The PDK used here is ASAP7 with modified .lib files: the timing, capacitance and power values were changed, while the .lef, .gds and wire RC files are unchanged. All results below are for the modified .lib, and differ from what the original PDK gives.

==> config.mk <==
export PLATFORM = asap7
export DESIGN_NAME = multi_result_acc
export DESIGN_NICKNAME = d
export VERILOG_FILES = /design/src/rtl/multi_result_acc.sv
export SDC_FILE = /design/constraint.sdc
export NUM_CORES = 1
export LEC_CHECK = 0
export CAP_MARGIN = 20
export CORE_UTILIZATION = 50
export CORNER = TC
export CTS_CLUSTER_DIAMETER = 50
export DETAILED_ROUTE_END_ITERATION = 10
export DONT_BUFFER_PORTS = 1
export PLACE_DENSITY = 0.67
export SYNTH_ARGS = -nofsm -noshare
export SYNTH_HDL_FRONTEND = slang
export SYNTH_SLANG_ARGS = --single-unit
export TC_NLDM_LIB_FILES = /design/modified/asap7sc7p5t_AO_RVT_TT_nldm_211120.lib /design/modified/asap7sc7p5t_INVBUF_RVT_TT_nldm_220122.lib /design/modified/asap7sc7p5t_OA_RVT_TT_nldm_211120.lib /design/modified/asap7sc7p5t_SIMPLE_RVT_TT_nldm_211120.lib /design/modified/asap7sc7p5t_SEQ_RVT_TT_nldm_220123.lib
==> constraint.sdc <==
# times in ps, capacitances in fF
create_clock -name clk -period 550 [get_ports clk]
set_input_delay 137.5 -clock clk [delete_from_list [all_inputs] [get_ports clk]]
set_output_delay 137.5 -clock clk [all_outputs]
set_load 2 [all_outputs]
==> src/rtl/multi_result_acc.sv <==
`default_nettype none
// ============================================================================
//  Module   : multi_result_acc
//  Brief    : Per-mode saturating accumulator for multiplier products. Sums
//             products separately for each mode select, tracks sample counts
//             and the window peak, and hands a frozen report downstream after
//             every WINDOW accepted samples.
//  Revision : 1.0 - initial release
// ============================================================================
module multi_result_acc #(
  parameter int DATA_W = 32,
  parameter int ACC_W  = 40,
  parameter int WINDOW = 16,
  parameter int CNT_W  = $clog2(WINDOW + 1)
) (
  input  logic              clk,
  input  logic              rst_n,
  input  logic              clr,
  input  logic              in_valid,
  output logic              in_ready,
  input  logic [DATA_W-1:0] in_y,
  input  logic              in_s,
  output logic              out_valid,
  input  logic              out_ready,
  output logic [ACC_W-1:0]  out_sum0,
  output logic [ACC_W-1:0]  out_sum1,
  output logic [CNT_W-1:0]  out_cnt0,
  output logic [CNT_W-1:0]  out_cnt1,
  output logic              out_ovf0,
  output logic              out_ovf1,
  output logic [DATA_W-1:0] out_max
);

  localparam logic [0:0]       c_accum   = 1'b0;
  localparam logic [0:0]       c_report  = 1'b1;
  localparam logic [CNT_W-1:0] c_window  = CNT_W'(WINDOW);
  localparam logic [ACC_W-1:0] c_acc_max = {ACC_W{1'b1}};

  logic [0:0]       r_state;
  logic [0:0]       w_next_state;
  logic             r_in_ready;

  logic [ACC_W-1:0]  r_acc0;
  logic [ACC_W-1:0]  r_acc1;
  logic [CNT_W-1:0]  r_cnt0;
  logic [CNT_W-1:0]  r_cnt1;
  logic [CNT_W-1:0]  r_total;
  logic              r_ovf0;
  logic              r_ovf1;
  logic [DATA_W-1:0] r_max;

  logic              w_accept;
  logic              w_restart;
  logic [CNT_W-1:0]  w_total_inc;
  logic              w_window_done;
  logic [ACC_W:0]    w_add;
  logic              w_clamp;
  logic [ACC_W-1:0]  w_sat;

  // clr outranks any handshake, so a sample arriving with it is dropped
  assign w_accept      = in_valid & r_in_ready & ~clr & (r_state == c_accum);
  // both an explicit clear and a consumed report start a fresh window
  assign w_restart     = clr | ((r_state == c_report) & out_ready);
  assign w_total_inc   = r_total + CNT_W'(1);
  assign w_window_done = (w_total_inc == c_window);

  // one extra bit of headroom makes the carry-out the saturation flag
  assign w_add   = {1'b0, (in_s ? r_acc1 : r_acc0)}
                 + {{(ACC_W + 1 - DATA_W){1'b0}}, in_y};
  assign w_clamp = w_add[ACC_W];
  assign w_sat   = w_clamp ? c_acc_max : w_add[ACC_W-1:0];

  // state register
  always_ff @(posedge clk or negedge rst_n) begin
    if (!rst_n) r_state <= c_accum;
    else        r_state <= w_next_state;
  end

  // next-state: close the window on the WINDOW-th accept, reopen on consume
  always_comb begin
    w_next_state = r_state;
    if (clr) begin
      w_next_state = c_accum;
    end else begin
      case (r_state)
        c_accum:  if (w_accept && w_window_done) w_next_state = c_report;
        c_report: if (out_ready)                 w_next_state = c_accum;
        default:  w_next_state = c_accum;
      endcase
    end
  end

  // output decode: a report is on offer for the whole REPORT state
  always_comb begin
    out_valid = (r_state == c_report);
  end

  // in_ready follows the upcoming state so it stays low out of reset until
  // the first edge and drops in the same cycle the report appears
  always_ff @(posedge clk or negedge rst_n) begin
    if (!rst_n) r_in_ready <= 1'b0;
    else        r_in_ready <= (w_next_state == c_accum);
  end

  // window datapath: per-mode saturating sums, counts, sticky overflow, peak
  always_ff @(posedge clk or negedge rst_n) begin
    if (!rst_n) begin
      r_acc0  <= '0;
      r_acc1  <= '0;
      r_cnt0  <= '0;
      r_cnt1  <= '0;
      r_total <= '0;
      r_ovf0  <= 1'b0;
      r_ovf1  <= 1'b0;
      r_max   <= '0;
    end else if (w_restart) begin
      r_acc0  <= '0;
      r_acc1  <= '0;
      r_cnt0  <= '0;
      r_cnt1  <= '0;
      r_total <= '0;
      r_ovf0  <= 1'b0;
      r_ovf1  <= 1'b0;
      r_max   <= '0;
    end else if (w_accept) begin
      if (in_s) begin
        r_acc1 <= w_sat;
        r_cnt1 <= r_cnt1 + CNT_W'(1);
        if (w_clamp) r_ovf1 <= 1'b1;
      end else begin
        r_acc0 <= w_sat;
        r_cnt0 <= r_cnt0 + CNT_W'(1);
        if (w_clamp) r_ovf0 <= 1'b1;
      end
      r_total <= w_total_inc;
      if (in_y > r_max) r_max <= in_y;
    end
  end

  assign in_ready = r_in_ready;
  assign out_sum0 = r_acc0;
  assign out_sum1 = r_acc1;
  assign out_cnt0 = r_cnt0;
  assign out_cnt1 = r_cnt1;
  assign out_ovf0 = r_ovf0;
  assign out_ovf1 = r_ovf1;
  assign out_max  = r_max;

endmodule
`default_nettype wire

==> asap7_excerpts/config.mk <==
# Some lines of asap7/config.mk
# The design's config.mk overrides what is set with ?=.
export DONT_USE_CELLS          = *x1p*_ASAP7* *xp*_ASAP7*
export DONT_USE_CELLS          += SDF* ICG*
export IO_PLACER_H             ?= M4
export IO_PLACER_V             ?= M5
export MIN_ROUTING_LAYER       ?= M2
export MIN_CLK_ROUTING_LAYER   ?= M4
export MAX_ROUTING_LAYER       ?= M7
==> asap7_excerpts/tech.lef <==
# Some lines of asap7/lef/asap7_tech_1x_201209.lef
LAYER M1
  TYPE ROUTING ;
  DIRECTION VERTICAL ;
  PITCH 0.036 ;
  WIDTH 0.018 ;
END M1
LAYER M2
  TYPE ROUTING ;
  DIRECTION HORIZONTAL ;
  WIDTH 0.018 ;
  PITCH 0.045 0.036 ;
END M2
LAYER M3
  TYPE ROUTING ;
  DIRECTION VERTICAL ;
  PITCH 0.036 ;
  WIDTH 0.018 ;
END M3
LAYER M4
  TYPE ROUTING ;
  DIRECTION HORIZONTAL ;
  PITCH 0.048 ;
  WIDTH 0.024 ;
END M4
LAYER M5
  TYPE ROUTING ;
  DIRECTION VERTICAL ;
  PITCH 0.048 ;
  WIDTH 0.024 ;
END M5
LAYER M6
  TYPE ROUTING ;
  DIRECTION HORIZONTAL ;
  PITCH 0.064 ;
  WIDTH 0.032 ;
END M6
LAYER M7
  TYPE ROUTING ;
  DIRECTION VERTICAL ;
  PITCH 0.064 ;
  WIDTH 0.032 ;
  TYPE ROUTING ;
  DIRECTION VERTICAL ;
END M7
# Some lines of asap7/lef/asap7sc7p5t_28_R_1x_220121a.lef
SITE asap7sc7p5t
  CLASS CORE ;
  SIZE 0.054 BY 0.270 ;
END asap7sc7p5t
==> asap7_excerpts/setRC.tcl <==
# Some lines of asap7/setRC.tcl
# Resistance in kohm and capacitance in fF, per um of wire. Final timing uses extracted values instead.
set_layer_rc -layer M2 -resistance 4.62311E-02 -capacitance 1.84542E-01
set_layer_rc -layer M3 -resistance 3.63251E-02 -capacitance 1.53955E-01
set_layer_rc -layer M4 -resistance 2.03083E-02 -capacitance 1.89434E-01
set_layer_rc -layer M5 -resistance 1.93005E-02 -capacitance 1.71593E-01
set_layer_rc -layer M6 -resistance 1.18619E-02 -capacitance 1.76146E-01
set_layer_rc -layer M7 -resistance 1.25311E-02 -capacitance 1.47030E-01
set_wire_rc -signal -resistance 3.23151E-02 -capacitance 1.73323E-01
set_wire_rc -clock -resistance 5.13971E-02 -capacitance 1.44549E-01
==> asap7_excerpts/modified/cells.lib <==
/* modified .lib (not the original values) */
/* An excerpt, not the whole library; the values are the modified ones that the flow read. It holds,
   for a selection of cell families, the type with the most instances after synthesis (run 1). It
   also covers part of the worst setup path after layout (run 1). Delay tables are given for some
   arcs of that path, cut to the rows and columns near its slews and loads. Of an arc's conditions,
   only those that set its delay on the path are kept. The other tables are samples, cut to their
   first index points. Units and nominal conditions, the same in each file, are given once. Other
   cells, attributes and tables are omitted. */
/* /design/modified/asap7sc7p5t_AO_RVT_TT_nldm_211120.lib (modified) */
library (asap7sc7p5t_AO_RVT_TT_nldm_211120) {
  delay_model : table_lookup;
  capacitive_load_unit (1,ff);
  leakage_power_unit : "1pW";
  time_unit : "1ps";
  voltage_unit : "1V";
  nom_voltage : 0.7;
  lu_table_template (delay_template_7x7_x1) {
    variable_1 : input_net_transition;
    variable_2 : total_output_net_capacitance;
  }
  power_lut_template (power_template_7x7_x1) {
    variable_1 : input_transition_time;
    variable_2 : total_output_net_capacitance;
  }
  cell (AO21x1_ASAP7_75t_R) {
    area : 0.08748;
    leakage_power () {
      value : 115.266;
    }
    pin (Y) {
      direction : output;
      function : "(A1 * A2) + (B)";
      timing () {
        related_pin : "A1";
        timing_sense : positive_unate;
        timing_type : combinational;
        cell_fall (delay_template_7x7_x1) {
          index_1 ("5, 10, 20");
          index_2 ("0.72, 1.44, 2.88, 5.76, 11.52, 23.04");
          values ( \
            "12.61, 14.5542, 17.9199, 24.1091, 36.1379, 60.0504", \
            "13.5478, 15.4945, 18.8666, 25.0573, 37.0884, 61.0019", \
            "15.6335, 17.5726, 20.9466, 27.1482, 39.1711, 63.0863" \
          );
        }
      }
      internal_power () {
        related_pin : "B";
        when : "(!A1 * !A2)";
        rise_power (power_template_7x7_x1) {
          index_1 ("5, 10, 20");
          index_2 ("0.72, 1.44, 2.88");
          values ( \
            "0.121286, 0.126151, 0.130134", \
            "0.116294, 0.120884, 0.125014", \
            "0.111403, 0.115272, 0.120482" \
          );
        }
      }
    }
    pin (A1) {
      direction : input;
      capacitance : 0.528224;
      rise_capacitance : 0.528224;
      fall_capacitance : 0.520105;
    }
    pin (A2) {
      direction : input;
      capacitance : 0.541519;
      rise_capacitance : 0.541519;
      fall_capacitance : 0.541129;
    }
    pin (B) {
      direction : input;
      capacitance : 0.5422;
      rise_capacitance : 0.536284;
      fall_capacitance : 0.5422;
    }
  }
}
/* /design/modified/asap7sc7p5t_INVBUF_RVT_TT_nldm_220122.lib (modified) */
library (asap7sc7p5t_INVBUF_RVT_TT_nldm_211120) {
  lu_table_template (delay_template_7x7_x1) {
    variable_1 : input_net_transition;
    variable_2 : total_output_net_capacitance;
  }
  cell (BUFx2_ASAP7_75t_R) {
    area : 0.0729;
    leakage_power () {
      value : 178.718;
    }
    pin (Y) {
      direction : output;
      function : "A";
      timing () {
        related_pin : "A";
        timing_sense : positive_unate;
        timing_type : combinational;
        cell_rise (delay_template_7x7_x1) {
          index_1 ("5, 10, 20");
          index_2 ("1.44, 2.88, 5.76");
          values ( \
            "10.6262, 12.7067, 16.4557", \
            "11.7417, 13.7784, 17.5962", \
            "13.7688, 15.8193, 19.5518" \
          );
        }
      }
    }
    pin (A) {
      direction : input;
      capacitance : 0.390024;
      rise_capacitance : 0.390024;
      fall_capacitance : 0.389988;
    }
  }
  cell (INVx1_ASAP7_75t_R) {
    area : 0.04374;
    leakage_power () {
      value : 100.271;
    }
    pin (Y) {
      direction : output;
      function : "!A";
      timing () {
        related_pin : "A";
        timing_sense : negative_unate;
        timing_type : combinational;
        cell_fall (delay_template_7x7_x1) {
          index_1 ("10, 20, 40");
          index_2 ("0.72, 1.44");
          values ( \
            "7.09598, 9.34683", \
            "9.29761, 12.3044", \
            "12.2075, 16.3968" \
          );
        }
      }
    }
    pin (A) {
      direction : input;
      capacitance : 0.607529;
      rise_capacitance : 0.607529;
      fall_capacitance : 0.607254;
    }
  }
}
/* /design/modified/asap7sc7p5t_OA_RVT_TT_nldm_211120.lib (modified) */
library (asap7sc7p5t_OA_RVT_TT_nldm_211120) {
  lu_table_template (delay_template_7x7_x1) {
    variable_1 : input_net_transition;
    variable_2 : total_output_net_capacitance;
  }
  power_lut_template (power_template_7x7_x1) {
    variable_1 : input_transition_time;
    variable_2 : total_output_net_capacitance;
  }
  cell (OA211x2_ASAP7_75t_R) {
    area : 0.11664;
    pin (Y) {
      direction : output;
      function : "(A1 * B * C) + (A2 * B * C)";
      timing () {
        related_pin : "A2";
        timing_sense : positive_unate;
        timing_type : combinational;
        cell_fall (delay_template_7x7_x1) {
          index_1 ("5, 10, 20");
          index_2 ("1.44, 2.88, 5.76");
          values ( \
            "27.7709, 31.2648, 36.8598", \
            "28.9406, 32.4241, 38.0078", \
            "31.4983, 34.978, 40.5688" \
          );
        }
      }
    }
    pin (A1) {
      direction : input;
      capacitance : 0.488092;
      rise_capacitance : 0.483123;
      fall_capacitance : 0.488092;
    }
    pin (A2) {
      direction : input;
      capacitance : 0.516908;
      rise_capacitance : 0.516651;
      fall_capacitance : 0.516908;
    }
    pin (B) {
      direction : input;
      capacitance : 0.393812;
      rise_capacitance : 0.393812;
      fall_capacitance : 0.387549;
    }
    pin (C) {
      direction : input;
      capacitance : 0.404454;
      rise_capacitance : 0.404454;
      fall_capacitance : 0.395856;
    }
  }
  cell (OA21x2_ASAP7_75t_R) {
    area : 0.10206;
    leakage_power () {
      value : 192.048;
    }
    pin (Y) {
      direction : output;
      function : "(A1 * B) + (A2 * B)";
      internal_power () {
        related_pin : "B";
        when : "(!A1 * A2)";
        rise_power (power_template_7x7_x1) {
          index_1 ("5, 10");
          index_2 ("1.44, 2.88, 5.76");
          values ( \
            "0.336399, 0.352655, 0.369148", \
            "0.329227, 0.344993, 0.361908" \
          );
        }
      }
    }
    pin (A1) {
      direction : input;
      capacitance : 0.554684;
      rise_capacitance : 0.547145;
      fall_capacitance : 0.554684;
    }
    pin (A2) {
      direction : input;
      capacitance : 0.584891;
      rise_capacitance : 0.583924;
      fall_capacitance : 0.584891;
    }
    pin (B) {
      direction : input;
      capacitance : 0.572654;
      rise_capacitance : 0.572654;
      fall_capacitance : 0.565111;
    }
  }
}
/* /design/modified/asap7sc7p5t_SIMPLE_RVT_TT_nldm_211120.lib (modified) */
library (asap7sc7p5t_SIMPLE_RVT_TT_nldm_211120) {
  lu_table_template (delay_template_7x7_x1) {
    variable_1 : input_net_transition;
    variable_2 : total_output_net_capacitance;
  }
  cell (AND2x2_ASAP7_75t_R) {
    area : 0.08748;
    leakage_power () {
      value : 200.713;
    }
    pin (Y) {
      direction : output;
      function : "(A * B)";
      timing () {
        related_pin : "A";
        timing_sense : positive_unate;
        timing_type : combinational;
        cell_rise (delay_template_7x7_x1) {
          index_1 ("5, 10");
          index_2 ("1.44, 2.88");
          values ( \
            "15.1086, 17.8946", \
            "16.0504, 18.828" \
          );
        }
      }
    }
    pin (A) {
      direction : input;
      capacitance : 0.352828;
      rise_capacitance : 0.352828;
      fall_capacitance : 0.343175;
    }
    pin (B) {
      direction : input;
      capacitance : 0.384215;
      rise_capacitance : 0.383998;
      fall_capacitance : 0.384215;
    }
  }
  cell (FAx1_ASAP7_75t_R) {
    area : 0.20412;
    pin (CON) {
      direction : output;
      function : "(!A * !B) + (!A * !CI) + (!B * !CI)";
      timing () {
        related_pin : "CI";
        timing_sense : negative_unate;
        timing_type : combinational;
        when : "(!A * B)";
        cell_rise (delay_template_7x7_x1) {
          index_1 ("5, 10, 20");
          index_2 ("1.44, 2.88");
          values ( \
            "18.7563, 27.5505", \
            "19.9258, 28.7272", \
            "22.3168, 31.1062" \
          );
        }
      }
    }
    pin (SN) {
      direction : output;
      function : "(A * B * !CI) + (A * !B * CI) + (!A * B * CI) + (!A * !B * !CI)";
    }
    pin (A) {
      direction : input;
      capacitance : 1.38849;
      rise_capacitance : 1.3857;
      fall_capacitance : 1.38849;
    }
    pin (B) {
      direction : input;
      capacitance : 1.5175;
      rise_capacitance : 1.51685;
      fall_capacitance : 1.5175;
    }
    pin (CI) {
      direction : input;
      capacitance : 1.13579;
      rise_capacitance : 1.13415;
      fall_capacitance : 1.13579;
    }
  }
  cell (MAJx2_ASAP7_75t_R) {
    area : 0.13122;
    leakage_power () {
      value : 257.6;
    }
    pin (Y) {
      direction : output;
      function : "(A * B) + (A * C) + (B * C)";
      timing () {
        related_pin : "B";
        timing_sense : positive_unate;
        timing_type : combinational;
        when : "(A * !C)";
        cell_fall (delay_template_7x7_x1) {
          index_1 ("10, 20, 40");
          index_2 ("1.44, 2.88");
          values ( \
            "23.1202, 25.843", \
            "25.3231, 28.0596", \
            "30.1994, 32.9095" \
          );
        }
      }
      timing () {
        related_pin : "C";
        timing_sense : positive_unate;
        timing_type : combinational;
        when : "(!A * B)";
        cell_fall (delay_template_7x7_x1) {
          index_1 ("5, 10, 20");
          index_2 ("1.44, 2.88");
          values ( \
            "20.869, 23.6036", \
            "22.1201, 24.858", \
            "24.3367, 27.0753" \
          );
        }
      }
    }
    pin (A) {
      direction : input;
      capacitance : 0.45419;
      rise_capacitance : 0.453913;
      fall_capacitance : 0.45419;
    }
    pin (B) {
      direction : input;
      capacitance : 0.85706;
      rise_capacitance : 0.850265;
      fall_capacitance : 0.85706;
    }
    pin (C) {
      direction : input;
      capacitance : 0.728848;
      rise_capacitance : 0.728848;
      fall_capacitance : 0.728215;
    }
  }
  cell (NAND2x1_ASAP7_75t_R) {
    area : 0.08748;
    leakage_power () {
      value : 94.8849;
    }
    pin (Y) {
      direction : output;
      function : "(!A) + (!B)";
      timing () {
        related_pin : "B";
        timing_sense : negative_unate;
        timing_type : combinational;
        cell_fall (delay_template_7x7_x1) {
          index_1 ("40, 80, 160");
          index_2 ("0.72, 1.44, 2.88");
          values ( \
            "7.74222, 10.1395, 13.9003", \
            "9.58866, 12.8327, 18.0122", \
            "11.5621, 15.9724, 23.0791" \
          );
        }
      }
    }
    pin (A) {
      direction : input;
      capacitance : 0.683226;
      rise_capacitance : 0.683226;
      fall_capacitance : 0.65824;
    }
    pin (B) {
      direction : input;
      capacitance : 0.683328;
      rise_capacitance : 0.682302;
      fall_capacitance : 0.683328;
    }
  }
  cell (NOR2x1_ASAP7_75t_R) {
    area : 0.08748;
    leakage_power () {
      value : 126.377;
    }
    pin (Y) {
      direction : output;
      function : "(!A * !B)";
      timing () {
        related_pin : "A";
        timing_sense : negative_unate;
        timing_type : combinational;
        cell_rise (delay_template_7x7_x1) {
          index_1 ("5, 10");
          index_2 ("0.72, 1.44");
          values ( \
            "5.41275, 7.04902", \
            "6.28966, 7.93885" \
          );
        }
      }
    }
    pin (A) {
      direction : input;
      capacitance : 0.851156;
      rise_capacitance : 0.819182;
      fall_capacitance : 0.851156;
    }
    pin (B) {
      direction : input;
      capacitance : 0.864603;
      rise_capacitance : 0.864603;
      fall_capacitance : 0.862503;
    }
  }
  cell (OR3x1_ASAP7_75t_R) {
    area : 0.08748;
    leakage_power () {
      value : 95.8229;
    }
    pin (Y) {
      direction : output;
      function : "(A) + (B) + (C)";
      timing () {
        related_pin : "A";
        timing_sense : positive_unate;
        timing_type : combinational;
        cell_rise (delay_template_7x7_x1) {
          index_1 ("5, 10");
          index_2 ("0.72, 1.44");
          values ( \
            "7.18454, 8.8371", \
            "8.08942, 9.73885" \
          );
        }
      }
    }
    pin (A) {
      direction : input;
      capacitance : 0.414056;
      rise_capacitance : 0.414056;
      fall_capacitance : 0.412588;
    }
    pin (B) {
      direction : input;
      capacitance : 0.387143;
      rise_capacitance : 0.37922;
      fall_capacitance : 0.387143;
    }
    pin (C) {
      direction : input;
      capacitance : 0.387344;
      rise_capacitance : 0.378681;
      fall_capacitance : 0.387344;
    }
  }
  cell (TIEHIx1_ASAP7_75t_R) {
    area : 0.04374;
    leakage_power () {
      value : 0.955748;
    }
    pin (H) {
      direction : output;
      function : "1";
    }
  }
  cell (XNOR2x2_ASAP7_75t_R) {
    area : 0.16038;
    leakage_power () {
      value : 262.556;
    }
    pin (Y) {
      direction : output;
      function : "(A * B) + (!A * !B)";
      timing () {
        related_pin : "A";
        timing_sense : positive_unate;
        timing_type : combinational;
        when : "B";
        cell_rise (delay_template_7x7_x1) {
          index_1 ("5, 10, 20");
          index_2 ("1.44, 2.88");
          values ( \
            "23.0144, 26.8985", \
            "24.2279, 28.1114", \
            "26.5906, 30.4612" \
          );
        }
      }
    }
    pin (A) {
      direction : input;
      capacitance : 0.758671;
      rise_capacitance : 0.755347;
      fall_capacitance : 0.758671;
    }
    pin (B) {
      direction : input;
      capacitance : 0.733471;
      rise_capacitance : 0.733471;
      fall_capacitance : 0.651901;
    }
  }
}
/* /design/modified/asap7sc7p5t_SEQ_RVT_TT_nldm_220123.lib (modified) */
library (asap7sc7p5t_SEQ_RVT_TT_nldm_220123) {
  lu_table_template (delay_template_7x7) {
    variable_1 : input_net_transition;
    variable_2 : total_output_net_capacitance;
  }
  power_lut_template (passive_power_template_7x1) {
    variable_1 : input_transition_time;
  }
  cell (DFFASRHQNx1_ASAP7_75t_R) {
    area : 0.37908;
    leakage_power () {
      value : 450.146;
    }
    pin (QN) {
      direction : output;
      function : "IQN";
      timing () {
        related_pin : "CLK";
        timing_sense : non_unate;
        timing_type : rising_edge;
        cell_rise (delay_template_7x7) {
          index_1 ("5, 10, 20");
          index_2 ("0.72, 1.44");
          values ( \
            "38.4645, 42.3544", \
            "39.758, 43.6467", \
            "42.2746, 46.1762" \
          );
        }
      }
    }
    pin (CLK) {
      direction : input;
      capacitance : 0.314771;
      rise_capacitance : 0.314771;
      fall_capacitance : 0.313545;
      internal_power () {
        when : "(!D * !RESETN * !SETN * !QN)";
        rise_power (passive_power_template_7x1) {
          index_1 ("5, 10");
          values ( \
            "0.323087, 0.319571" \
          );
        }
      }
    }
    pin (D) {
      direction : input;
      capacitance : 0.381942;
      rise_capacitance : 0.381942;
      fall_capacitance : 0.379953;
    }
    pin (RESETN) {
      direction : input;
      capacitance : 0.503057;
      rise_capacitance : 0.503057;
      fall_capacitance : 0.50138;
    }
    pin (SETN) {
      direction : input;
      capacitance : 0.734026;
      rise_capacitance : 0.732523;
      fall_capacitance : 0.734026;
    }
    ff (IQN,IQNN) {
      clear : "!SETN";
      clocked_on : "CLK";
      next_state : "!D";
      preset : "!RESETN";
    }
  }
}
The following results are with the modified .lib, not the original.
# Use of the excerpt's cells after synthesis (run 1)
# cell_type count area_um2
set synth_cell_usage {}
lappend synth_cell_usage {AO21x1 143 12.510}
lappend synth_cell_usage {INVx1 143 6.255}
lappend synth_cell_usage {DFFASRHQNx1 131 49.659}
lappend synth_cell_usage {BUFx2 81 5.905}
lappend synth_cell_usage {OA21x2 80 8.165}
lappend synth_cell_usage {OA211x2 68 7.932}
lappend synth_cell_usage {AND2x2 64 5.599}
lappend synth_cell_usage {NAND2x1 53 4.636}
lappend synth_cell_usage {XNOR2x2 47 7.538}
lappend synth_cell_usage {MAJx2 41 5.380}
lappend synth_cell_usage {NOR2x1 26 2.274}
lappend synth_cell_usage {OR3x1 25 2.187}
lappend synth_cell_usage {FAx1 1 0.204}
lappend synth_cell_usage {TIEHIx1 1 0.044}
lappend synth_cell_usage {{types not in the excerpt (31)} 232 28.970}
lappend synth_cell_usage {{all cells} 1136 147.258}

# Slew, load and delay along the final worst setup path (run 1)
# Loads are pin plus wire capacitance. Wire resistance can move a delay away from a plain table lookup.
dict set report layout_path_start {
  kind {in2reg}
  port_arrival_ps 137.5
}
# cell_type arc edge_in_out wire_delay_in_ps input_slew_ps fanout load_fF arc_delay_ps out_arrival_ps
set layout_path_arcs {}
lappend layout_path_arcs {NAND2x1 {B -> Y} {rise -> fall} 19.7 62.5 2 1.09 10.2 167.4}
lappend layout_path_arcs {OA211x2 {B -> Y} {fall -> fall} 0.1 12.4 2 1.96 34.4 201.9}
lappend layout_path_arcs {FAx1 {CI -> CON} {fall -> rise} 0.1 15.2 2 1.58 22.0 223.9}
lappend layout_path_arcs {INVx1 {A -> Y} {rise -> fall} 0.1 35.8 1 0.94 12.8 236.8}
lappend layout_path_arcs {MAJx2 {B -> Y} {fall -> fall} 0.1 13.7 1 0.79 22.7 259.6}
lappend layout_path_arcs {MAJx2 {C -> Y} {fall -> fall} 0.1 7.6 3 2.27 23.0 282.7}
lappend layout_path_arcs {AO21x1 {A1 -> Y} {fall -> fall} 0.2 11.8 3 2.46 18.1 301.0}
lappend layout_path_arcs {AO221x1 {A1 -> Y} {fall -> fall} 0.3 14.1 3 2.12 23.7 325.1}
lappend layout_path_arcs {AO21x1 {A1 -> Y} {fall -> fall} 0.2 14.2 5 3.11 20.0 345.3}
lappend layout_path_arcs {AO21x1 {A1 -> Y} {fall -> fall} 0.3 17.0 18 13.48 40.7 386.3}
lappend layout_path_arcs {NAND2x2 {A -> Y} {fall -> rise} 2.4 66.2 17 19.34 39.5 428.1}
lappend layout_path_arcs {AOI21x1 {A1 -> Y} {rise -> fall} 5.6 64.8 1 0.63 11.7 445.4}
lappend layout_path_arcs {OA211x2 {A2 -> Y} {fall -> fall} 0.0 16.2 1 0.48 28.2 473.6}
dict set report layout_capture {
  t_arrival_ps 473.7
  t_required_ps 585.4
  slack_ps 111.8
}

The following results are with the modified .lib, not the original.
==> results of run 1 <==
cell usage after synthesis, types with 12 or more instances:
| cell | n |
|---|---|
| OR3x1 | 25 |
| OA211x2 | 68 |
| INVx2 | 12 |
| BUFx2 | 81 |
| NAND2x1 | 53 |
| XNOR2x2 | 47 |
| AND2x2 | 64 |
| AND3x1 | 58 |
| AOI21x1 | 15 |
| INVx1 | 143 |
| DFFASRHQNx1 | 131 |
| NOR2x1 | 26 |
| MAJx2 | 41 |
| AO221x1 | 14 |
| OA21x2 | 80 |
| AO21x1 | 143 |
| XOR2x2 | 34 |
| OAI21x1 | 16 |
cells in the final DEF (no fill, tap or decap), types with 16 or more instances in the layout:
cell	n
NOR2x1	26
OA21x2	80
BUFx10	17
DFFASRHQNx1	131
TIEHIx1	131
AND2x2	64
OR3x1	25
OA211x2	68
XOR2x2	34
AO21x1	143
XNOR2x2	47
OAI21x1	16
NAND2x1	53
MAJx2	41
INVx1	143
AND3x1	58
worst max-delay path, delay by kind of cell:
kind	cells	cell delay, ps
AO/OA/AOI/OAI	7	177
adder cells (fa/ha/maj)	3	68
buffers and inverters	1	13
AND/OR/NAND/NOR	2	50
logic make-up (layout without fill, tap and decap cells):
group	after synthesis	in the layout	share of synthesized area [%]
AO/OA/AOI/OAI	366	366	26.7
AND/OR/NAND/NOR	256	256	15.6
buffers and inverters	247	195	9.96
flip-flops	131	131	33.7
XOR/XNOR	93	93	10.2
adder cells (fa/ha/maj)	42	42	3.79
other	1	131	0.0297
per-layer routing:
metal	track usage, %	share of wire [%]	routed length, um	up-vias
M5	2.63	3.4	122	0
M1	-	-	-	3809
M6	0	0	0	0
M4	4.94	14	494	130
M2	27.0	36	1270	6080
M3	22.6	47	1680	829
M7	0	0	0	-
registers in the layout (all words and copies together) (netlist names):
register   cells
in_ready       1
out_cnt0       5
out_cnt1       5
out_max       32
out_ovf0       1
out_ovf1       1
out_sum0      40
out_sum1      40
out_valid      1
r_total        5
report_power, final:
part           switching, mW  total [mW]  internal (mW)  leakage [nW]
sequential            0.0111       0.248          0.237          30.4
clock                  0.103       0.343          0.240          10.7
combinational          0.115       0.290          0.175          98.9
total                  0.229       0.881          0.651           140
worst paths after layout:
check	end	slack, ps
max in group asynchronous	out_sum1[8]$_DFFE_PN0P_	391
min in group asynchronous	out_max[5]$_DFFE_PN0P_	78
worst min register to register	out_sum1[27]$_DFFE_PN0P_	47
worst max-delay path	out_sum0[33]$_DFFE_PN0P_	112
worst min-delay path	out_sum1[27]$_DFFE_PN0P_	47
worst max register to register	out_sum0[33]$_DFFE_PN0P_	183
final cells by class:
| type | instances | area (sq um) |
|---|---|---|
| timing repair buffer | 8 | 0.933 |
| fill | 1539 | 136 |
| multi-input combinational | 757 | 82.9 |
| clock inverter | 11 | 0.919 |
| tap | 126 | 3.67 |
| tie | 131 | 5.73 |
| sequential | 131 | 49.7 |
| inverter | 155 | 6.95 |
| clock buffer | 21 | 4.39 |
==> results.toml, run 1 <==
[pwr]
power_density_nw_per_um2 = 5680
p_total_mw = 0.881
ir_drop_uv = 2890
p_leak_nw = 140

[route]
viasPerCell = 8.10
firstDrtPassIters = 4
wl_um = 3570
avgRoutedWirePerCell_um = 2.66
vias = 10800
drtIter0Drc = 218
drtAntennaViolNets = 0
route.detailed.drc = 0

[yosys]
netlist_area_sq_um = 147
yosysTopAreaCellShare_pct = 33.7
syn_avg_cell_area_sq_um = 0.130
synth_top_area_cell = "DFFASRHQNx1"
ys_types = 45
synth-seq-area-share_pct = 33.7
ys_ff_latch = 131
yosys_warnings = 1
synthFlopType = "DFFASRHQNx1"
synthTopCellsByArea = "DFFASRHQNx1 (34%), AO21x1 (8.5%), OA21x2 (5.5%), OA211x2 (5.4%), XNOR2x2 (5.1%)"
async_reset_ff_share_pct = 100
syn_inst = 1136

[global_routing]
grt_pass1_vias = 9351
grt_pass1_wl_um = 5320
gr-total-overflow = 0
gr-usage-all-layers_pct = 11.6
grt_max_degree = 132

[critical_path]
cpPeakStageDelay_ps = 41
start_kind = "primary input"
cp_data_required_time_ps = 585
endpoint_kind = "flop"
cp_common_cell = "AO21x1"
crit_start = "in_s"
worstReg2RegStart = "out_sum0[1]$_DFFE_PN0P_"
crit_fanout = 103
worstPathCellList = "NAND2x1 -> OA211x2 -> FAx1 -> INVx1 -> MAJx2 -> MAJx2 -> AO21x1 -> AO221x1 -> AO21x1 -> AO21x1 -> NAND2x2 -> AOI21x1 -> OA211x2"
crit_path_top_delay_cell = "AO21x1"
cp.arrival_ps = 474
worstSetupPathType = "primary input to flop"
r2r_cells = 13

[finish]
nNetsFinal = 1240
stdcell_count = 1340
antenna_cells = 0
layout-drive-gt1-share_pct = 33.7
final_util_pct = 53.3
fin_area_sq_um = 155
area_delta_synth_final_pct = 5.36

[placement]
post-place-cells = 1307
place_ws_ps = 93.1
placed_cell_area_sq_um = 150
dp_hpwl_um = 2580
gpl.final_weighted_congestion = 0.569
port_buffers = 0

[floorplanning]
start_util_pct = 50.6
die_x_um = 19.2
die_area_sq_um = 367
placementRows = 63
ios = 164
die_h_um = 19.2
core_sq_um = 291

[timing]
period_needed_ps = 438
hold_ws_ps = 47.3
slew_viol_final = 0
fin_worst_skew_ps = 3.75
setup_violations = 0
slew_headroom_pct = 20.6
maxClockFrequency_mhz = 2280
rsz0062_at_grt = "false"
setup-tns-final_ps = 0
period_share_pct = 79.7
hold_violations = 0
fin_ws_ps = 112
worstMarginPinSlew_ps = 254

[clock_tree]
clock_latency_ps = 46
cts_buffers = 17
clock_sinks = 131
post_cts.repair.setup_buffers = 0
cts_root_buf = "BUFx4"
cts.repair.resized = 0
clockBufferDepth = 2
holdBufCountCts = 0
tritoncts = "done"
cts_max_level = 4
path_clk_slew_ps = 8

[worst_hold_path]
hold_depth = 1
hold_path_class = "flop to flop"
min_from = "out_sum1[27]$_DFFE_PN0P_"

[job]
drv_cap = 0

[outcome]
outcome = "finished clean"
Note: power is estimated with default switching activity, not from simulation.
==> inputs of run 2 (changes only) <==
==> constraint.sdc (replaced) <==
# times in ps, capacitances in fF
create_clock -name clk -period 425 [get_ports clk]
set_input_delay 106.25 -clock clk [delete_from_list [all_inputs] [get_ports clk]]
set_output_delay 106.25 -clock clk [all_outputs]
set_load 2 [all_outputs]
The following results are with the modified .lib, not the original.
==> results.toml, run 2 (synthesized netlist as in run 1, its figures left out) <==
[outcome]
outcome = "finished clean"

[route]
wl_m4_um = 511
vias = 10900
viasPerCell = 8.07
avgRoutedWirePerCell_um = 2.63
drtIter0Drc = 271
route.detailed.drc = 0
drtAntennaViolNets = 0
firstDrtPassIters = 4
wl_um = 3540
wl_m2_um = 1250
route.m3.wl_um = 1630

[floorplanning]
placementRows = 63
start_util_pct = 50.6
die_area_sq_um = 367
die_h_um = 19.2
die_x_um = 19.2
core_sq_um = 291
ios = 164

[clock_tree]
clockBufferDepth = 2
cts_buffers = 17
holdBufCountCts = 0
clock_latency_ps = 45
cts.repair.resized = 0
tritoncts = "done"
path_clk_slew_ps = 8
cts_max_level = 4
cts_root_buf = "BUFx4"
post_cts.repair.setup_buffers = 0
clock_sinks = 131

[placement]
port_buffers = 0
place_ws_ps = 13.9
dp_hpwl_um = 2570
gpl.final_weighted_congestion = 0.590
post-place-cells = 1314

[critical_path]
cp.arrival_ps = 422
crit_fanout = 103
endpoint_kind = "flop"
worstSetupPathType = "primary input to flop"
cp_data_required_time_ps = 461
start_kind = "primary input"

[finish]
antenna_cells = 0
multiInputGateArea_sq_um = 82.9
final_cell_mix = "AO21x1 (143), INVx1 (143), DFFASRHQNx1 (131), TIEHIx1 (131), OA21x2 (80)"
stdcell_count = 1345
layout-drive-gt1-share_pct = 34.0
nFillCells = 1614
nNetsFinal = 1246
regArea_sq_um = 49.7
final_util_pct = 53.3
area_delta_synth_final_pct = 5.44

[timing]
maxClockFrequency_mhz = 2590
period_needed_ps = 386
fin_ws_ps = 39.3
setup_violations = 0
fin_worst_skew_ps = 3.86
slew_viol_final = 0
slew_headroom_pct = 57.7
period_share_pct = 90.8
worstMarginPinSlew_ps = 135
rsz0062_at_grt = "false"
hold_violations = 0
setup-tns-final_ps = 0

[global_routing]
gr-total-overflow = 0
gr-usage-all-layers_pct = 11.5
grt_pass1_vias = 9322
grt_pass1_wl_um = 5230
grt_max_degree = 132

[job]
drv_cap = 0

[worst_hold_path]
hold_path_class = "primary input to async pin"

[pwr]
power_density_nw_per_um2 = 7190
ir_drop_uv = 3150
p_leak_nw = 140
==> run 2: changes by cell type in the layout (fill, tap and decap cells not counted), sizes merged <==
cell	change
BUF	+7
INV	-2
==> run 2: metal layers <==
layer	global-route usage [%]	up-vias	part of all wire, %
M1	-	3824	-
M2	26.6	6077	35
M3	22.0	837	46
M4	4.84	122	14
M5	3.14	0	4.2
M6	0	0	0
M7	0	-	0
==> run 2: layout make-up <==
| cell class | instances | share of cell area [%] |
|---|---|---|
| multi-input combinational | 757 | 53.4 |
| sequential | 131 | 32.0 |
| inverter | 155 | 4.48 |
| tie | 131 | 3.69 |
| clock buffer | 22 | 2.79 |
| tap | 126 | 2.37 |
| timing repair buffer | 14 | 0.901 |
| clock inverter | 9 | 0.404 |
==> run 2: metrics by stage <==
step / area (sq um) / total power, mW / hold slack, ps
finish: 155 / 1.12 / 46.2
detailed placement: 150 / 0.697 / 47.0
global route: 155 / 1.15 / 43.1
global placement: 150 / 0.697 / 46.3
floorplan: 153 / 0.686 / 43.2
CTS: 155 / 1.12 / 45.5
==> run 2: power by group <==
part	internal, mW	switching [mW]
logic	0.227	0.147
clock network	0.298	0.123
registers	0.306	0.0143
total	0.832	0.285
==> run 2: critical path: stages <==
cell     delay, ps
NAND2x1         11
OA211x2         34
FAx1            22
INVx1           13
MAJx2           23
MAJx2           23
AO21x1          17
AO221x1         24
AO21x1          21
AO21x1          29
NAND2x2         33
AOI21x1         12
OA211x2         28
==> run 2: final timing paths <==
path                                         startpoint                       end  slack [ps]  cells past startpoint
max in group asynchronous                         rst_n   out_cnt1[4]$_DFFE_PN0P_         334                      0
min in group clk                 r_total[2]$_DFFE_PN0P_    r_total[2]$_DFFE_PN0P_          47                      2
worst max-delay path                               in_s  out_sum0[34]$_DFFE_PN0P_          39                     13
worst max register to register  out_sum0[0]$_DFFE_PN0P_  out_sum0[34]$_DFFE_PN0P_          79                     13
worst min-delay path                              rst_n    out_max[5]$_DFFE_PN0P_          46                      0
worst min register to register   r_total[2]$_DFFE_PN0P_    r_total[2]$_DFFE_PN0P_          47                      2
==> inputs of run 3 (changes only) <==
--- a/config.mk
+++ b/config.mk
@@ -5,6 +5,7 @@
 export SDC_FILE = /design/constraint.sdc
 export NUM_CORES = 1
 export LEC_CHECK = 0
+export ABC_AREA = 1
 export CAP_MARGIN = 20
 export CORE_UTILIZATION = 50
 export CORNER = TC
The following results are with the modified .lib, not the original.
==> results.toml, run 3 <==
[route]
avgRoutedWirePerCell_um = 2.28
route.detailed.drc = 0
drtAntennaViolNets = 0
firstDrtPassIters = 8
viasPerCell = 7.08
drtIter0Drc = 202
wl_um = 4140
vias = 12800

[critical_path]
crit_buf_inv = 4
r2r_cells = 13
worstPathCellList = "INVx6 -> BUFx6f -> NAND2x1 -> NAND2x1 -> NOR2x1 -> OR2x2 -> NOR3x1 -> NAND2x1 -> NAND2x1 -> INVx1 -> NAND2x1 -> NAND3x1 -> NAND2x2 -> NAND2x2 -> BUFx6f -> NAND3x2 -> NAND3x1 -> NAND2x2"
setup.worst_path.end = "out_sum1[35]$_DFFE_PN0P_"
crit_cells = 18
ff2ff_setup_slack_ps = 119
crit_fanout = 60
start_kind = "primary input"
cp_data_required_time_ps = 454
cp_common_cell = "NAND2x1"
crit_path_top_delay_cell = "INVx6"
endpoint_kind = "flop"
cp.arrival_ps = 372
worstSetupPathType = "primary input to flop"
crit_start = "in_s"
cpPeakStageDelay_ps = 29
worstReg2RegStart = "out_max[31]$_DFFE_PN0P_"
crit_family = "simple AND/OR/NAND/NOR gates"
r2r_end = "out_max[3]$_DFFE_PN0P_"

[yosys]
synthTopCellsByArea = "DFFASRHQNx1 (26%), NAND2x1 (21%), NAND3x1 (9.3%), NOR2x1 (5.8%), INVx1 (5.7%)"
syn_avg_cell_area_sq_um = 0.120
yosys_warnings = 1
ys_types = 39
async_reset_ff_share_pct = 100
synthTopCellsByCount = "NAND2x1 (457), INVx1 (244), DFFASRHQNx1 (131)"
netlist_area_sq_um = 188
synthFlopType = "DFFASRHQNx1"
ys_ff_latch = 131
synth-seq-area-share_pct = 26.5
yosysTopAreaCellShare_pct = 26.5
synth.most_common_cell = "NAND2x1"
synth_top_area_cell = "DFFASRHQNx1"
syn_inst = 1568

[finish]
final_cell_mix = "NAND2x1 (457), INVx1 (243), DFFASRHQNx1 (131), TIEHIx1 (131), NOR2x1 (124)"
layout-drive-gt1-share_pct = 13.8
layout_commonest_cell = "NAND2x1"
fin_area_sq_um = 198
nNetsFinal = 1696
antenna_cells = 0
final_util_pct = 53.3
area_delta_synth_final_pct = 5.34

[timing]
worstMarginPinSlew_ps = 259
slew_viol_final = 0
maxClockFrequency_mhz = 2910
slew_headroom_pct = 18.9
period_needed_ps = 343
hold_violations = 0
rsz0062_at_grt = "false"
setup-tns-final_ps = 0
fin_worst_skew_ps = 4.89
setup_violations = 0
fin_ws_ps = 81.6
period_share_pct = 80.8
hold_ws_ps = 44.9

[floorplanning]
die_x_um = 21.4
start_util_pct = 50.6
core_sq_um = 371
placementRows = 71
ios = 164
die_area_sq_um = 457
die_h_um = 21.4

[clock_tree]
clockBufferDepth = 2
tritoncts = "done"
cts_buffers = 17
clock_sinks = 131
holdBufCountCts = 0
path_clk_slew_ps = 8
cts.repair.resized = 0
clock_latency_ps = 48
cts_root_buf = "BUFx4"
post_cts.repair.setup_buffers = 0
cts_max_level = 4

[pwr]
ir_drop_uv = 3020
p_leak_nw = 159
power_density_nw_per_um2 = 8980
pwr-share-clk_pct = 29.4
p_comb_share_pct = 44.8
p_int_mw = 1.19
swShare_pct = 33.1
switchingPower_mw = 0.587
power_frac_seq_pct = 25.9

[placement]
dp_hpwl_um = 3220
port_buffers = 0
placed_cell_area_sq_um = 191
gpl.final_weighted_congestion = 0.599
place_ws_ps = 57.8

[global_routing]
grt_pass1_vias = 11600
gr-total-overflow = 0
grt_max_degree = 132
gr-usage-all-layers_pct = 11.1
grt_pass1_wl_um = 6360

[job]
drv_cap = 0

[outcome]
outcome = "finished clean"

[worst_hold_path]
hold_path_class = "primary input to async pin"
-- run 3: worst register-to-register path, delay by kind of cell (launching register included) --
family	cells	stage delay [ps]
AND/OR/NAND/NOR	8	164
flip-flops	1	45
buffers and inverters	3	57
AO/OA/AOI/OAI	2	27
-- run 3: routing by layer --
metal / wire [um] / share of wire, % / GRT usage, % / vias to the layer above
M4: 503 / 12 / 5.11 / 122
M3: 1930 / 47 / 21.3 / 689
M6: 0 / 0 / 0 / 0
M7: 0 / 0 / 0 / -
M1: - / - / - / 4835
M5: 146 / 3.5 / 3.05 / 0
M2: 1560 / 38 / 25.3 / 7175
-- run 3: worst min path at each step --
stage                                   startpoint                  endpoint  slack [ps]  cells past startpoint
after floorplan           out_sum0[33]$_DFFE_PN0P_  out_sum0[33]$_DFFE_PN0P_          45                      2
after global placement    out_sum0[33]$_DFFE_PN0P_  out_sum0[33]$_DFFE_PN0P_          46                      2
after detailed placement  out_sum0[33]$_DFFE_PN0P_  out_sum0[33]$_DFFE_PN0P_          48                      2
after CTS                                    rst_n   out_cnt0[4]$_DFFE_PN0P_          41                      0
after global routing                         rst_n   out_cnt0[4]$_DFFE_PN0P_          40                      0
final                                        rst_n   out_cnt0[4]$_DFFE_PN0P_          45                      0
-- run 3: power groups by stage --
stage	clock network (mW)	registers (mW)	logic (mW)
2_1_floorplan	0	0.457	0.744
3_3_place_gp	0	0.462	0.793
3_5_place_dp	0	0.463	0.797
4_1_cts	0.525	0.459	0.800
5_1_grt	0.538	0.462	0.836
6_report	0.521	0.459	0.794
-- run 3: per-stage QoR --
| stage | cells | total power, mW |
|---|---|---|
| after floorplan | 1698 | 1.20 |
| after global placement | 1780 | 1.25 |
| after detailed placement | 1780 | 1.26 |
| after CTS | 1812 | 1.78 |
| after global routing | 1812 | 1.84 |
| final | 1812 | 1.77 |
-- run 3: kinds of logic after synthesis --
family | after synthesis | share of synthesized area, %
buffers and inverters | 325 | 10.0
other | 1 | 0.0233
AOI/OAI and AO/OA | 206 | 12.4
adders and majority gates | 1 | 0.109
DFF | 131 | 26.5
xor gates and xnor gates | 21 | 1.80
and+or+nand+nor | 883 | 49.1
-- run 3: final cells by class --
class                   instances  area, sq um
tie cells                     131         5.73
clock buffers                  27         5.83
flip-flops and latches        131         49.7
well taps                     142         4.14
repair buffers                 13         1.60
fillers                      2042          173
multi-input cells            1111          119
clock inverters                 5        0.321
inverters                     252         11.2
